$ cat src/rtl/switch_mcu_lsu_if.sv
// AHB-Lite data-bus bundle between the switch MCU load/store unit (master)
// and the data-side fabric (slave).
interface switch_mcu_lsu_if;
  logic        in_hready;
  logic        in_hresp;
  logic [31:0] in_hrdata;
  logic [31:0] out_haddr;
  logic        out_hwrite;
  logic [2:0]  out_hsize;
  logic [1:0]  out_htrans;
  logic [31:0] out_hwdata;

  modport master (
    input  in_hready, in_hresp, in_hrdata,
    output out_haddr, out_hwrite, out_hsize, out_htrans, out_hwdata
  );

  modport slave (
    output in_hready, in_hresp, in_hrdata,
    input  out_haddr, out_hwrite, out_hsize, out_htrans, out_hwdata
  );
endinterface

$ cat src/rtl/switch_mcu_lsu.sv
// Switch MCU load/store unit: one AHB-Lite transfer per decoded load/store.
// Optional wait-state timeout: define SWITCH_MCU_LSU_TIMEOUT_EN.
module switch_mcu_lsu #(
  parameter int unsigned TIMEOUT_CYCLES = 16,
  parameter logic [31:0] RESET_ADDR     = 32'h0000_0000
) (
  input  logic                  in_clk,
  input  logic                  in_rst,
  input  logic                  in_req,
  input  logic                  in_lb,
  input  logic                  in_lh,
  input  logic                  in_lw,
  input  logic                  in_lbu,
  input  logic                  in_lhu,
  input  logic                  in_sb,
  input  logic                  in_sh,
  input  logic                  in_sw,
  input  logic [31:0]           in_addr,
  input  logic [31:0]           in_wdata,
  input  logic [4:0]            in_rd,
  output logic                  out_busy,
  output logic                  out_done,
  output logic                  out_err,
  output logic                  out_rd_we,
  output logic [4:0]            out_rd,
  output logic [31:0]           out_rdata,
  output logic [1:0]            out_dbg_state,
  switch_mcu_lsu_if.master      ahb
);

  // Handshake: in_req is a one-cycle strobe taken only while out_busy is low;
  // an AHB phase (address or data) advances on any edge with in_hready=1.
  typedef enum logic [1:0] {
    S_IDLE = 2'd0,
    S_ADDR = 2'd1,
    S_DATA = 2'd2
  } state_t;

  state_t      r_state;
  logic        r_is_load;
  logic        r_is_signed;
  logic [1:0]  r_size;
  logic [1:0]  r_addr_lo;
  logic [4:0]  r_rd_lat;
  logic [31:0] r_wdata;
  logic        r_done;
  logic        r_err;
  logic        r_rd_we;
  logic [4:0]  r_rd;
  logic [31:0] r_rdata;
  logic [31:0] r_haddr;
  logic        r_hwrite;
  logic [2:0]  r_hsize;
  logic [1:0]  r_htrans;
  logic [31:0] r_hwdata;

  logic [7:0]  w_ops;
  logic        w_is_store;
  logic [1:0]  w_size;
  logic        w_misalign;
  logic        w_legal;
  logic [31:0] w_wdata_rep;
  logic [7:0]  w_byte;
  logic [15:0] w_half;
  logic [31:0] w_load_val;
  logic        w_timeout;

  assign w_ops      = {in_lb, in_lh, in_lw, in_lbu, in_lhu, in_sb, in_sh, in_sw};
  assign w_is_store = in_sb | in_sh | in_sw;

  always_comb begin
    w_size = 2'd2;
    if (in_lb | in_lbu | in_sb)      w_size = 2'd0;
    else if (in_lh | in_lhu | in_sh) w_size = 2'd1;
  end

  assign w_misalign = ((w_size == 2'd1) && in_addr[0]) ||
                      ((w_size == 2'd2) && (in_addr[1:0] != 2'b00));
  assign w_legal    = $onehot(w_ops) && !w_misalign;

  always_comb begin
    case (w_size)
      2'd0:    w_wdata_rep = {4{in_wdata[7:0]}};
      2'd1:    w_wdata_rep = {2{in_wdata[15:0]}};
      default: w_wdata_rep = in_wdata;
    endcase
  end

  // Lane select and extension of the returned read data.
  always_comb begin
    case (r_addr_lo)
      2'd1:    w_byte = ahb.in_hrdata[15:8];
      2'd2:    w_byte = ahb.in_hrdata[23:16];
      2'd3:    w_byte = ahb.in_hrdata[31:24];
      default: w_byte = ahb.in_hrdata[7:0];
    endcase
    w_half = r_addr_lo[1] ? ahb.in_hrdata[31:16] : ahb.in_hrdata[15:0];
    case (r_size)
      2'd0:    w_load_val = {{24{r_is_signed & w_byte[7]}}, w_byte};
      2'd1:    w_load_val = {{16{r_is_signed & w_half[15]}}, w_half};
      default: w_load_val = ahb.in_hrdata;
    endcase
  end

`ifdef SWITCH_MCU_LSU_TIMEOUT_EN
  localparam int CNT_W = $clog2(TIMEOUT_CYCLES + 1);
  logic [CNT_W-1:0] r_wait_cnt;

  always_ff @(posedge in_clk or negedge in_rst) begin
    if (!in_rst)                 r_wait_cnt <= '0;
    else if (r_state == S_IDLE)  r_wait_cnt <= '0;
    else if (!ahb.in_hready)     r_wait_cnt <= r_wait_cnt + 1'b1;
  end

  assign w_timeout = (r_state != S_IDLE) && !ahb.in_hready &&
                     (r_wait_cnt == CNT_W'(TIMEOUT_CYCLES - 1));
`else
  // The limit only has meaning in the timeout build.
  logic w_unused_tmo;
  assign w_unused_tmo = ^TIMEOUT_CYCLES;
  assign w_timeout    = 1'b0;
`endif

  always_ff @(posedge in_clk or negedge in_rst) begin
    if (!in_rst) begin
      r_state     <= S_IDLE;
      r_is_load   <= 1'b0;
      r_is_signed <= 1'b0;
      r_size      <= 2'd0;
      r_addr_lo   <= 2'd0;
      r_rd_lat    <= 5'd0;
      r_wdata     <= 32'd0;
      r_done      <= 1'b0;
      r_err       <= 1'b0;
      r_rd_we     <= 1'b0;
      r_rd        <= 5'd0;
      r_rdata     <= 32'd0;
      r_haddr     <= RESET_ADDR;
      r_hwrite    <= 1'b0;
      r_hsize     <= 3'd0;
      r_htrans    <= 2'b00;
      r_hwdata    <= 32'd0;
    end else begin
      r_done  <= 1'b0;
      r_err   <= 1'b0;
      r_rd_we <= 1'b0;
      case (r_state)
        S_IDLE: begin
          if (in_req) begin
            if (w_legal) begin
              r_state     <= S_ADDR;
              r_is_load   <= !w_is_store;
              r_is_signed <= in_lb | in_lh;
              r_size      <= w_size;
              r_addr_lo   <= in_addr[1:0];
              r_rd_lat    <= in_rd;
              r_wdata     <= w_wdata_rep;
              r_haddr     <= in_addr;
              r_hwrite    <= w_is_store;
              r_hsize     <= {1'b0, w_size};
              r_htrans    <= 2'b10;
            end else begin
              r_done <= 1'b1;
              r_err  <= 1'b1;
            end
          end
        end
        S_ADDR, S_DATA: begin
          if (w_timeout || (r_state == S_DATA && ahb.in_hready)) begin
            r_state  <= S_IDLE;
            r_haddr  <= RESET_ADDR;
            r_hwrite <= 1'b0;
            r_hsize  <= 3'd0;
            r_htrans <= 2'b00;
            r_hwdata <= 32'd0;
            r_done   <= 1'b1;
            r_err    <= w_timeout | ahb.in_hresp;
            if (!w_timeout && !ahb.in_hresp && r_is_load) begin
              r_rdata <= w_load_val;
              r_rd    <= r_rd_lat;
              r_rd_we <= (r_rd_lat != 5'd0);
            end
          end else if (r_state == S_ADDR && ahb.in_hready) begin
            r_state  <= S_DATA;
            r_htrans <= 2'b00;
            r_hwdata <= r_wdata;
          end
        end
        default: r_state <= S_IDLE;
      endcase
    end
  end

  assign out_busy       = (r_state != S_IDLE);
  assign out_done       = r_done;
  assign out_err        = r_err;
  assign out_rd_we      = r_rd_we;
  assign out_rd         = r_rd;
  assign out_rdata      = r_rdata;
  assign out_dbg_state  = r_state;
  assign ahb.out_haddr  = r_haddr;
  assign ahb.out_hwrite = r_hwrite;
  assign ahb.out_hsize  = r_hsize;
  assign ahb.out_htrans = r_htrans;
  assign ahb.out_hwdata = r_hwdata;

endmodule
$ cat src/flat_wrapper.sv
// flat-port wrapper written by rule: the top's interface ports become plain ports
module switch_mcu_lsu_flat 
#(
  parameter int unsigned TIMEOUT_CYCLES = 16,
  parameter logic [31:0] RESET_ADDR     = 32'h0000_0000
)
  (in_clk, in_rst, in_req, in_lb, in_lh, in_lw, in_lbu, in_lhu, in_sb, in_sh, in_sw, in_addr, in_wdata, in_rd, out_busy, out_done, out_err, out_rd_we, out_rd, out_rdata, out_dbg_state, ahb_in_hready, ahb_in_hresp, ahb_in_hrdata, ahb_out_haddr, ahb_out_hwrite, ahb_out_hsize, ahb_out_htrans, ahb_out_hwdata);
  switch_mcu_lsu_if ahb_i ();
  input  logic in_clk;
  input  logic in_rst;
  input  logic in_req;
  input  logic in_lb;
  input  logic in_lh;
  input  logic in_lw;
  input  logic in_lbu;
  input  logic in_lhu;
  input  logic in_sb;
  input  logic in_sh;
  input  logic in_sw;
  input  logic [31:0] in_addr;
  input  logic [31:0] in_wdata;
  input  logic [4:0] in_rd;
  output logic out_busy;
  output logic out_done;
  output logic out_err;
  output logic out_rd_we;
  output logic [4:0] out_rd;
  output logic [31:0] out_rdata;
  output logic [1:0] out_dbg_state;
  input wire logic [$bits(ahb_i.in_hready)-1:0] ahb_in_hready;
  input wire logic [$bits(ahb_i.in_hresp)-1:0] ahb_in_hresp;
  input wire logic [$bits(ahb_i.in_hrdata)-1:0] ahb_in_hrdata;
  output wire logic [$bits(ahb_i.out_haddr)-1:0] ahb_out_haddr;
  output wire logic [$bits(ahb_i.out_hwrite)-1:0] ahb_out_hwrite;
  output wire logic [$bits(ahb_i.out_hsize)-1:0] ahb_out_hsize;
  output wire logic [$bits(ahb_i.out_htrans)-1:0] ahb_out_htrans;
  output wire logic [$bits(ahb_i.out_hwdata)-1:0] ahb_out_hwdata;
  assign ahb_i.in_hready = ahb_in_hready;
  assign ahb_i.in_hresp = ahb_in_hresp;
  assign ahb_i.in_hrdata = ahb_in_hrdata;
  assign ahb_out_haddr = ahb_i.out_haddr;
  assign ahb_out_hwrite = ahb_i.out_hwrite;
  assign ahb_out_hsize = ahb_i.out_hsize;
  assign ahb_out_htrans = ahb_i.out_htrans;
  assign ahb_out_hwdata = ahb_i.out_hwdata;
  switch_mcu_lsu #(.TIMEOUT_CYCLES(TIMEOUT_CYCLES), .RESET_ADDR(RESET_ADDR)) u_core (.in_clk(in_clk), .in_rst(in_rst), .in_req(in_req), .in_lb(in_lb), .in_lh(in_lh), .in_lw(in_lw), .in_lbu(in_lbu), .in_lhu(in_lhu), .in_sb(in_sb), .in_sh(in_sh), .in_sw(in_sw), .in_addr(in_addr), .in_wdata(in_wdata), .in_rd(in_rd), .out_busy(out_busy), .out_done(out_done), .out_err(out_err), .out_rd_we(out_rd_we), .out_rd(out_rd), .out_rdata(out_rdata), .out_dbg_state(out_dbg_state), .ahb(ahb_i));
endmodule
$ cat config.mk
export PLATFORM = asap7
export DESIGN_NAME = switch_mcu_lsu_flat
export DESIGN_NICKNAME = d
export VERILOG_FILES = /design/src/rtl/switch_mcu_lsu_if.sv /design/src/rtl/switch_mcu_lsu.sv /design/src/flat_wrapper.sv
export SDC_FILE = /design/constraint.sdc
export NUM_CORES = 1
export LEC_CHECK = 0
export ABC_AREA = 0
export BUFFER_PORTS_ARGS = -buffer_cell BUFx2_ASAP7_75t_R
export CAP_MARGIN = 20
export CORE_UTILIZATION = 40
export CORNER = BC
export CTS_CLUSTER_DIAMETER = 25
export DETAILED_ROUTE_END_ITERATION = 7
export SYNTH_ARGS = -nofsm -noshare
export SYNTH_HDL_FRONTEND = slang
export SYNTH_SLANG_ARGS = --single-unit
$ cat constraint.sdc
# times in ps, capacitances in fF
create_clock -name in_clk -period 290 [get_ports in_clk]
set_clock_uncertainty 5 [all_clocks]
set_input_delay 87 -clock in_clk [delete_from_list [all_inputs] [get_ports in_clk]]
set_output_delay 87 -clock in_clk [all_outputs]
set_load 3 [all_outputs]
# Word level (Yosys, flattened, before mapping)
# Index checks and enable logic that the tools add are counted.
[totals] register_bits=155 in_bits=114 elab_cells=110
[op_classes] n_addsub=7 eq_ne=13 n_mux=39 bitwise_logic=9 reduce_logical=25
[ops] op="32-bit one-hot mux with 2 select lines" n=3
[ops] op="32-bit 2-to-1 mux" n=5
[ops] op="8-bit one-hot mux with 3 select lines" n=1
[ops] op="2-bit 2-to-1 mux" n=10
[ops] op="16-bit 2-to-1 mux" n=1
[ops] op="4-bit adder" n=3
[ops] op="1-bit 2-to-1 mux" n=10
[ops] op="3-bit 2-to-1 mux" n=3
[ops] op="3-bit AND reduction" n=3
[ops] op="1-bit by 1-bit adder with 2-bit output" n=4
[ops] op="2-bit by 1-bit equality test with 1-bit output, second input constant" n=4
[ops] op="2-bit equality test, second input constant" n=4
[ops] op="2-bit one-hot mux with 2 select lines" n=2
[ops] op="4-bit AND reduction" n=2
[ops] op="2-bit nonzero test" n=4
[ops] op="1-bit OR" n=7
[ops] op="1-bit logical AND" n=6
[ops] op="2-bit zero test" n=3
[ops] op="1-bit one-hot mux with 2 select lines" n=3
[ops] op="3-bit one-hot mux with 2 select lines" n=1
[ops] op="5-bit nonzero test" n=1
[ops] op="4-bit by 1-bit equality test with 1-bit output, second input constant" n=1
[ops] op="2-bit by 1-bit != test with 1-bit output, second input constant" n=2
[ops] op="1-bit zero test" n=3
[ops] op="other kinds (6)" n=7

# Longest topological paths before layout
# Gate-level depths: netlist of run 1.
[depth] depth_word=12 ltp_mapped=8 ltp_nobuf=5

# Least setup slack after synthesis of run 1
# OpenSTA, ideal clock, no wires.
[synth_path] path_kind="input to register" startpoint="input port in_lhu" endpoint="register u_core.r_size[1]" setup_ps=14.7 t_arrival_ps=243.5 path_slack_ps=26.8 path_stages=8 path_buffers=3 path_cell_list="BUFx6f -> NOR3x1 -> AND2x4 -> NAND2x2 -> BUFx3 -> BUFx3 -> AND3x1 -> OA21x2"
[synth_via] elab_chain_cells=10
[synth_rtl] element="start, declared" line_no="flat_wrapper.sv:16" text="input logic in_lhu;"
[synth_rtl] element="parallel branches: the longest is 10 deep, another holds 4-bit adder"
[synth_rtl] element="end signal, assigned" line_no="switch_mcu_lsu.sv:154" text="r_size <= w_size;"
[synth_rtl] element="end, declared" line_no="switch_mcu_lsu.sv:42" text="logic [1:0] r_size;"
# Parallel ways; which one is timed is not known.
# A chain may end at the register's enable or synchronous reset.

# Final worst setup path of run 1
[layout_path] startpoint="register u_core.r_state[1], in the netlist u_core.out_dbg_state[1]" endpoint="output port out_dbg_state[1]"
[layout_lines] element="start, declared" line_no="switch_mcu_lsu.sv:39" text="state_t r_state;"
[layout_lines] element="start signal, assigned" line_no="switch_mcu_lsu.sv:126" text="r_state <= S_IDLE;"
[layout_lines] element="start signal, assigned" line_no="switch_mcu_lsu.sv:151" text="r_state <= S_ADDR;"
[layout_lines] element="start signal, assigned" line_no="switch_mcu_lsu.sv:170" text="r_state <= S_IDLE;"
[layout_lines] element="end, declared" line_no="flat_wrapper.sv:29" text="output logic [1:0] out_dbg_state;"
# No word-level cell between the ends.

==> qor.csv, run 1 <==
stage,metric,value,unit
grt,total grt overflow,0,
timing,Tmin final,264,ps
cts,CTS tree,built,
critical_path,"Largest delay share family, worst path",flip-flops,
logic_synthesis,most common flop cell mapped by yosys,DFFASRHQNx1,
timing,fin. max-slew vios,0,
timing,Max-slew headroom,0.559,
route,router iterations before antenna repair,4,
place,pre-CTS setup slack,8.23,ps
logic_synthesis,fraction of registers with async set/reset,1.00,
cts,clk root buf,BUFx4,
cts,Post-CTS Setup Inserts,0,
final_layout,number of nets in the layout,1389,
grt,first-pass GRT wire length,4920,µm
critical_path,CP Capture Type,primary output,
logic_synthesis,Syn Area/Cell,0.139,µm²
final_layout,Fill cells,1811,
logic_synthesis,post-synthesis instance area,128,µm²
outcome,status,"complete, no violations",
critical_path,kind of critical path,flop to primary output,
route,WL final,3200,µm
place,global placement routability congestion,0.582,
route,DRT iter0 DRCs,323,
grt,pin count of the biggest net entering global routing,72,
timing,final period utilization,0.909,
route,WL/cell,2.26,µm
critical_path,CP max-delay cell,DFFASRHQNx1,
place,# port buffers,224,
floorplanning,Core ar.,313,µm²
critical_path,FF-to-FF path depth,4,
critical_path,Critical Path AT,172,ps
critical_path,CP cell instances,INVx1 > BUFx2,
place,HPWL Detailed,2380,µm
critical_path,worst path required time,198,ps
floorplanning,# rows,65,
route,detailed-route DRC error count,0,
cts,CTS Buf Count,17,
critical_path,Crit path depth,2,
grt,vias in the first global route,9196,
critical_path,Worst Path Buf+Inv,2,
route,Vias/cell,7.14,
flow_run,maxcap violations,0,
floorplanning,Die Wd,19.9,µm
route,vias,10100,
final_layout,Antenna Cells,0,
power,VDD IR max,5.87,mV
critical_path,Worst Path Max Fanout,8,
timing,Slew @ Worst Pin,141,ps
final_layout,Synth-to-Final Area Change,23.7,%
final_layout,"most common cell after layout, fill and taps aside",BUFx2,
floorplanning,io pins,227,
cts,CTS Hold Buffers Added,0,
floorplanning,Initial Util,0.410,
final_layout,register area,58.0,µm²
route,Detail Route Antenna Nets,0,
cts,CTS-repair resized insts,0,
cts,CTS clock-pin slew for the worst setup and hold paths,12,ps
power,Pwr per Cell Area,20700,mW/mm²
logic_synthesis,share of the synthesized area in the top cell type,0.453,
critical_path,CP peak stage delay,60,ps
power,Tot Pwr,3270,µW
final_layout,"commonest cells after routing, fill and taps aside","BUFx2, DFFASRHQNx1, TIEHIx1",
critical_path,Startpoint Class,flop,
timing,final setup violating endpoints,0,
floorplanning,Die Area,396,µm²
logic_synthesis,synthesized instance count,919,
timing,Max Freq,3790,MHz
floorplanning,Vert. Die Dim,19.9,µm
timing,"Hold Vio Cnt, Final",0,
final_layout,final core occ,0.507,
cts,clk buf depth,2,
hold_path,Hold/Removal Path Class,input port to asynchronous set/reset pin,
final_layout,layout cell share with drive strength beyond 1,0.311,
logic_synthesis,Synth Warn #,1,
cts,CTS Sinks,153,
logic_synthesis,library cells used by synthesis,36,
logic_synthesis,Yosys top cell by area,DFFASRHQNx1,
grt,total track usage,0.0989,
timing,WHS,24.2,ps
final_layout,multi-input logic area,56.7,µm²
logic_synthesis,synthesized flop and latch total,153,
timing,setup ws final,26.3,ps
timing,unrepaired setup endpoints after global routing,false,
timing,Sum Neg Setup Slack,0,ps
logic_synthesis,register area share after synthesis,0.453,
cts,H-tree Lvls,4,
cts,clock latency on the worst-skew pair,63,ps
power,leakage,0.0809,µW
logic_synthesis,Area contributors post-synth,"DFFASRHQNx1, AND4x1, INVx1, BUFx2, OA211x2",
==> metal layers <==
layer	up-vias	global-route usage	routed length, µm
M7	-	0	0
M6	0	0	0
M5	2	0.0271	135
M4	139	0.0446	421
M3	724	0.180	1440
M2	5523	0.237	1200
M1	3734	-	-
==> cell families (layout without fill, tap and decap cells) <==
family | Yosys count | in the layout | synth area share
flip-flops | 153 | 153 | 0.453
other | 2 | 155 | 0.000683
buffers and inverters | 229 | 445 | 0.104
XOR/XNOR | 2 | 2 | 0.00262
AND/OR/NAND/NOR | 298 | 298 | 0.216
AO/OA/AOI/OAI | 235 | 235 | 0.224
==> worst register-to-register path: cells and delay by family (launching register included) <==
family / cells / stage delay, ps
buffers and inverters: 1 / 51
DFF: 1 / 60
and+or+nand+nor: 3 / 99
==> sequential cells by signal, summed over array words and instances (netlist names) <==
name / flops
u_core.ahb.out_haddr: 32
u_core.ahb.out_hsize: 2
u_core.ahb.out_htrans: 1
u_core.ahb.out_hwdata: 32
u_core.ahb.out_hwrite: 1
u_core.out_dbg_state: 2
u_core.out_done: 1
u_core.out_err: 1
u_core.out_rd: 5
u_core.out_rd_we: 1
u_core.out_rdata: 32
u_core.r_addr_lo: 2
u_core.r_is_load: 1
u_core.r_is_signed: 1
u_core.r_rd_lat: 5
u_core.r_size: 2
u_core.r_wdata: 32
==> stage by stage <==
step,instances,area [µm²]
floorplan,1072,135
global placement,1386,153
detailed placement,1386,153
CTS,1418,158
global route,1418,158
finish,1418,158
==> layout make-up <==
class                           count  share of cell area
Clock buffer                       22              0.0269
Clock inverter                     10             0.00874
Inverter                          143              0.0395
Multi-Input combinational cell    535               0.358
Sequential cell                   153               0.366
Tap cell                          130              0.0239
Tie cell                          155              0.0428
Timing Repair Buffer              270               0.134
==> synth_stat cells, types with 2 or more instances <==
cell type / n
AO22x1: 5
AO211x2: 3
AND2x2: 23
OR5x1: 2
OR4x1: 4
AO32x1: 7
BUFx3: 6
AOI21x1: 37
AO221x1: 4
OAI22x1: 32
INVx1: 143
AND5x1: 9
NOR3x1: 2
AOI22x1: 17
AND4x1: 69
BUFx6f: 4
OAI21x1: 16
OR3x1: 53
DFFASRHQNx1: 153
BUFx2: 67
OA21x2: 20
BUFx4f: 9
OA31x2: 6
AOI211x1: 3
NAND2x1: 54
NOR2x1: 38
OA211x2: 41
AO21x1: 43
AND3x1: 42
==> final timing paths <==
check,from,slack [ps],to
setup / recovery,u_core.out_dbg_state[1],26,out_dbg_state[1]
hold / removal,in_rst,24,u_core.ahb.out_hwdata[2]
setup reg to reg,u_core.out_dbg_state[1],61,u_core.ahb.out_haddr[30]
hold reg to reg,u_core.r_wdata[29],31,u_core.ahb.out_hwdata[29]
max in group asynchronous,in_rst,180,u_core.ahb.out_hsize[0]
min in group in_clk,u_core.r_wdata[29],31,u_core.ahb.out_hwdata[29]
==> power by group <==
part | leakage (µW) | internal (µW) | switching, µW | total (µW)
clock network | 0.00476 | 432 | 340 | 771
logic | 0.0580 | 562 | 635 | 1200
registers | 0.0182 | 1100 | 207 | 1300
Power figures use the tool's default switching activity.
==> run 2, diff against run 1 <==
- BUFFER_PORTS_ARGS: -buffer_cell BUFx2_ASAP7_75t_R -> not set
- DONT_BUFFER_PORTS: not set -> 1
- GPL_TIMING_DRIVEN: not set -> 0
- SLEW_MARGIN: not set -> 30
==> run 2 against run 1 <==
Sequential power is essentially flat. Total power shrank 6.8%. Combinational power shrank 19%. Die area is the same. Clock-buffer cell count shrank 3. Fmax grew 7.6%. Wire length grew 3.6%. Sequential share of layout area grew 3.2 points. Via count shrank 6.9%. Cell count shrank 13%. First-iteration DRC count shrank 27%. Critical path type unchanged. Critical endpoint unchanged. Largest cell class unchanged.
==> qor.csv, run 2 (same netlist as run 1, synthesis figures left out) <==
stage,metric,value,unit
outcome,status,"complete, no violations",
critical_path,reg2reg start,u_core.out_dbg_state[0],
grt,GRT Max-Usage Layer,M2,
final_layout,final core occ,0.466,
route,detailed-route DRC error count,0,
power,leakage,0.0715,µW
timing,Tmin final,245,ps
power,VDD IR max,5.79,mV
critical_path,Worst R2R End,u_core.out_rdata[23],
power,power share of the clock group,0.256,
power,Gate power share,0.317,
route,WL/cell,2.68,µm
floorplanning,Die Wd,19.9,µm
route,router iterations before antenna repair,4,
grt,GR Layer Usage M4,0.0537,
cts,clk root buf,BUFx4,
final_layout,Antenna Cells,0,
final_layout,register area,58.0,µm²
critical_path,Worst Path Max Fanout,6,
timing,Max-slew headroom,0.459,
place,HPWL Detailed,2500,µm
critical_path,Crit path depth,1,
power,Net Switching,1160,µW
critical_path,FF-to-FF setup slack,47,ps
critical_path,kind of critical path,flop to primary output,
cts,CTS clock-pin slew for the worst setup and hold paths,14,ps
critical_path,CP max-delay cell,DFFASRHQNx1,
timing,Slew @ Worst Pin,173,ps
critical_path,crit path to,out_dbg_state[1],
final_layout,layout cell share with drive strength beyond 1,0.198,
final_layout,number of nets in the layout,1210,
floorplanning,io pins,227,
timing,"Hold Vio Cnt, Final",0,
route,vias,9423,
timing,Sum Neg Setup Slack,0,ps
floorplanning,Initial Util,0.410,
critical_path,worst path required time,198,ps
critical_path,CP Capture Type,primary output,
route,Detail Route Antenna Nets,0,
cts,CTS Sinks,153,
critical_path,"Largest delay share family, worst path",flip-flops,
grt,total grt overflow,0,
timing,Max Freq,4080,MHz
route,WL final,3320,µm
critical_path,FF-to-FF path depth,6,
critical_path,CP cell instances,INVx1,
critical_path,CP peak stage delay,56,ps
timing,unrepaired setup endpoints after global routing,false,
final_layout,Synth-to-Final Area Change,13.8,%
route,DRT iter0 DRCs,236,
critical_path,Critical Path AT,153,ps
timing,setup ws final,45.0,ps
grt,first-pass GRT wire length,4820,µm
timing,final setup violating endpoints,0,
cts,H-tree Lvls,4,
floorplanning,Core ar.,313,µm²
place,global placement routability congestion,0.585,
hold_path,Hold/Removal Path Class,input port to asynchronous set/reset pin,
cts,Post-CTS Setup Inserts,0,
critical_path,CP startpoint,u_core.out_dbg_state[1],
grt,vias in the first global route,8410,
cts,CTS tree,built,
final_layout,Fill cells,1678,
timing,final period utilization,0.845,
route,Vias/cell,7.61,
floorplanning,Die Area,396,µm²
timing,fin. max-slew vios,0,
critical_path,Startpoint Class,flop,
grt,pin count of the biggest net entering global routing,154,
place,# port buffers,0,
power,Power Internal,1890,µW
floorplanning,# rows,65,
cts,CTS Buf Count,17,
place,placed cells,1202,
power,Pwr per Cell Area,20900,mW/mm²
final_layout,"commonest cells after routing, fill and taps aside","DFFASRHQNx1, TIEHIx1, INVx1",
cts,CTS-repair resized insts,0,
grt,total track usage,0.0994,
power,Seq pwr share,0.427,
grt,grt M2 use,0.220,
grt,M3 usage in global routing,0.175,
power,sw frac,0.379,
critical_path,Worst Path Buf+Inv,1,
place,pre-CTS setup slack,4.49,ps
cts,CTS Hold Buffers Added,0,
floorplanning,Vert. Die Dim,19.9,µm
cts,clk buf depth,2,
final_layout,fin cells,1239,
final_layout,multi-input logic area,56.7,µm²
cts,clock latency on the worst-skew pair,64,ps
flow_run,maxcap violations,0,
==> run 2: changes by cell type in the layout (fill, tap and decap cells not counted), moves of 2 or more <==
| cell | before | now |
|---|---|---|
| BUFx3 | 32 | 6 |
| INVx5 | 3 | 6 |
| INVx3 | 2 | 0 |
| BUFx6f | 15 | 4 |
| CKINVDCx6p67 | 1 | 3 |
| INVx4 | 3 | 1 |
| BUFx4f | 0 | 9 |
| BUFx2 | 224 | 71 |
==> run 2: power groups by stage <==
| stage | clock network [µW] | registers (µW) | logic, µW |
|---|---|---|---|
| 2_1_floorplan | 0 | 1290 | 872 |
| 3_3_place_gp | 0 | 1320 | 947 |
| 3_5_place_dp | 0 | 1320 | 951 |
| 4_1_cts | 794 | 1310 | 954 |
| 5_1_grt | 813 | 1320 | 1020 |
| 6_report | 780 | 1300 | 966 |
==> run 2: worst register-to-register path: stages (launching register included) <==
cell	delay [ps]
DFFASRHQNx1	57
INVx1	26
OR5x1	36
BUFx2	20
AOI21x1	33
BUFx2	40
AOI22x1	19
==> run 2: worst min-delay path by stage <==
stage,cells past startpoint,endpoint,start
after floorplan,1,u_core.out_rdata[30],u_core.out_rdata[30]
after global placement,1,u_core.ahb.out_hwdata[5],u_core.r_wdata[5]
after detailed placement,1,u_core.ahb.out_hwdata[5],u_core.r_wdata[5]
after CTS,0,u_core.r_wdata[2],in_rst
after global routing,1,u_core.r_rd_lat[2],in_rst
final,1,u_core.r_rd_lat[2],in_rst
==> run 2: cell type report <==
cell class / instances / area share
Sequential cell: 153 / 0.398
Multi-Input combinational cell: 535 / 0.389
Buffer: 86 / 0.0483
Tie cell: 155 / 0.0465
Inverter: 143 / 0.0429
Tap cell: 130 / 0.0260
Clock buffer: 19 / 0.0259
Clock inverter: 13 / 0.0186
Timing Repair Buffer: 5 / 0.00500
==> run 2: per-layer routing <==
layer / up-vias / wire (µm)
M6: 0 / 0
M3: 659 / 1430
M7: - / 0
M5: 0 / 250
M1: 3376 / -
M2: 5210 / 1210
M4: 178 / 434
==> run 2: metrics by stage <==
step / total power (µW) / area (µm²) / hold WS [ps]
after global routing: 3150 / 146 / 7.18
after global placement: 2270 / 139 / 33.1
final: 3050 / 146 / 10.7
after floorplan: 2160 / 135 / 32.2
after detailed placement: 2270 / 139 / 33.3
after CTS: 3050 / 145 / 5.31
==> run 3, diff against run 2 <==
- clock period: 290 -> 200 ps (I/O delays scaled with it)
==> run 3 against run 2 <==
The flow now finishes with violations (setup timing). Critical path depth grew 1. Clock power up 40%. Die area unchanged. Combinational power increased by 58%. Via count grew 2.5%. Register-to-register slack got worse by 43 ps. Cell area up 4.5%. Setup slack worse by 50 ps. Utilization up 2.1 points. Critical endpoint is now out_busy. Largest cell class unchanged. Largest power group unchanged.
==> qor.csv, run 3 (same netlist as run 1, synthesis figures left out) <==
stage,metric,value,unit
grt,pin count of the biggest net entering global routing,154,
timing,Max-slew headroom,0.640,
route,WL final,3430,µm
route,Detail Route Antenna Nets,0,
timing,"Hold Vio Cnt, Final",0,
floorplanning,Initial Util,0.410,
timing,WHS,3.07,ps
cts,clock latency on the worst-skew pair,63,ps
cts,CTS Buf Count,17,
power,Tot Pwr,4510,µW
timing,Slew @ Worst Pin,115,ps
place,HPWL Detailed,2510,µm
cts,H-tree Lvls,4,
cts,CTS tree,built,
critical_path,kind of critical path,flop to primary output,
route,WL/cell,2.66,µm
cts,clk root buf,BUFx4,
place,dpl cell area,139,µm²
final_layout,"commonest cells after routing, fill and taps aside","DFFASRHQNx1, TIEHIx1, INVx1",
critical_path,FF-to-FF setup slack,4,ps
floorplanning,Die Area,396,µm²
route,router iterations before antenna repair,4,
floorplanning,Core ar.,313,µm²
cts,CTS Sinks,153,
critical_path,worst path required time,135,ps
timing,final setup violating endpoints,2,
timing,unrepaired setup endpoints after global routing,true,
critical_path,Startpoint Class,flop,
grt,vias in the first global route,8823,
power,leakage,0.0808,µW
route,Vias/cell,7.48,
floorplanning,Vert. Die Dim,19.9,µm
place,pre-CTS setup slack,-55.6,ps
grt,total track usage,0.104,
route,detailed-route DRC error count,0,
final_layout,post-route cell area,152,µm²
place,global placement routability congestion,0.587,
final_layout,layout cell share with drive strength beyond 1,0.270,
final_layout,final core occ,0.487,
timing,final period utilization,1.03,
critical_path,CP Capture Type,primary output,
route,DRT iter0 DRCs,231,
timing,Max Freq,4870,MHz
timing,setup ws final,-5.27,ps
route,vias,9660,
floorplanning,io pins,227,
floorplanning,Die Wd,19.9,µm
power,Pwr per Cell Area,29600,mW/mm²
power,VDD IR max,7.83,mV
critical_path,Worst Path Max Fanout,3,
floorplanning,# rows,65,
final_layout,Synth-to-Final Area Change,19.0,%
final_layout,number of nets in the layout,1263,
grt,first-pass GRT wire length,5010,µm
place,# port buffers,0,
outcome,status,finished with violations,
cts,CTS clock-pin slew for the worst setup and hold paths,13,ps
timing,fin. max-slew vios,0,
flow_run,maxcap violations,0,
cts,clk buf depth,2,
timing,Tmin final,205,ps
final_layout,Fill cells,1705,
critical_path,Critical Path AT,140,ps
outcome,failing checks,setup timing,
hold_path,Hold/Removal Path Class,input port to flop,
final_layout,Antenna Cells,0,
grt,total grt overflow,0,
## run 3: metrics by stage
| step | TNS [ps] | std cells |
|---|---|---|
| after floorplan | -1915 | 1072 |
| after global placement | -4840 | 1202 |
| after detailed placement | -4798 | 1202 |
| after CTS | -18.3 | 1272 |
| after global routing | -25.9 | 1291 |
| final | -6.45 | 1291 |
## run 3: power breakdown
part / internal (µW) / switching, µW
logic: 656 / 879
registers: 1590 / 295
clock network: 556 / 529
## run 3: critical path: stages, from the launching register on
cell and delay [ps]:
DFFASRHQNx1 43, BUFx3 18, NAND2x2 14
## run 3: what timing repair did
item | CTS | global route
pin swaps | 2 | 8
setup buffers | 7 | 15
hold endpoints to repair | 184 | 15
cloned | 1 | 2
setup endpoints to repair | 144 | 171
hold buffers | 31 | 2
## run 3: area by class of cell
type | count | area (µm²) | share of cell area
buffer | 84 | 8.54 | 0.0561
clock buffer | 18 | 3.60 | 0.0236
clock inverter | 13 | 2.17 | 0.0143
inverter | 143 | 6.85 | 0.0450
multi-input combinational | 535 | 57.1 | 0.375
sequential | 153 | 58.0 | 0.381
tap | 130 | 3.79 | 0.0249
tie | 155 | 6.78 | 0.0445
timing repair buffer | 60 | 5.55 | 0.0365
## run 3: per-layer routing
metal  track usage  wire (µm)
M7               0          0
M6               0          0
M5          0.0408        216
M4          0.0492        420
M3           0.191       1520
M2           0.232       1270
## run 3: worst paths after layout
check,from,to,cells past startpoint
hold reg to reg,u_core.r_wdata[30],u_core.ahb.out_hwdata[30],1
setup reg to reg,u_core.out_dbg_state[0],u_core.ahb.out_hwdata[6],6
max in group asynchronous,in_rst,u_core.ahb.out_haddr[27],4
hold / removal,in_rd[4],u_core.r_rd_lat[4],2
setup / recovery,u_core.out_dbg_state[0],out_busy,2
min in group asynchronous,in_rst,u_core.r_wdata[2],2
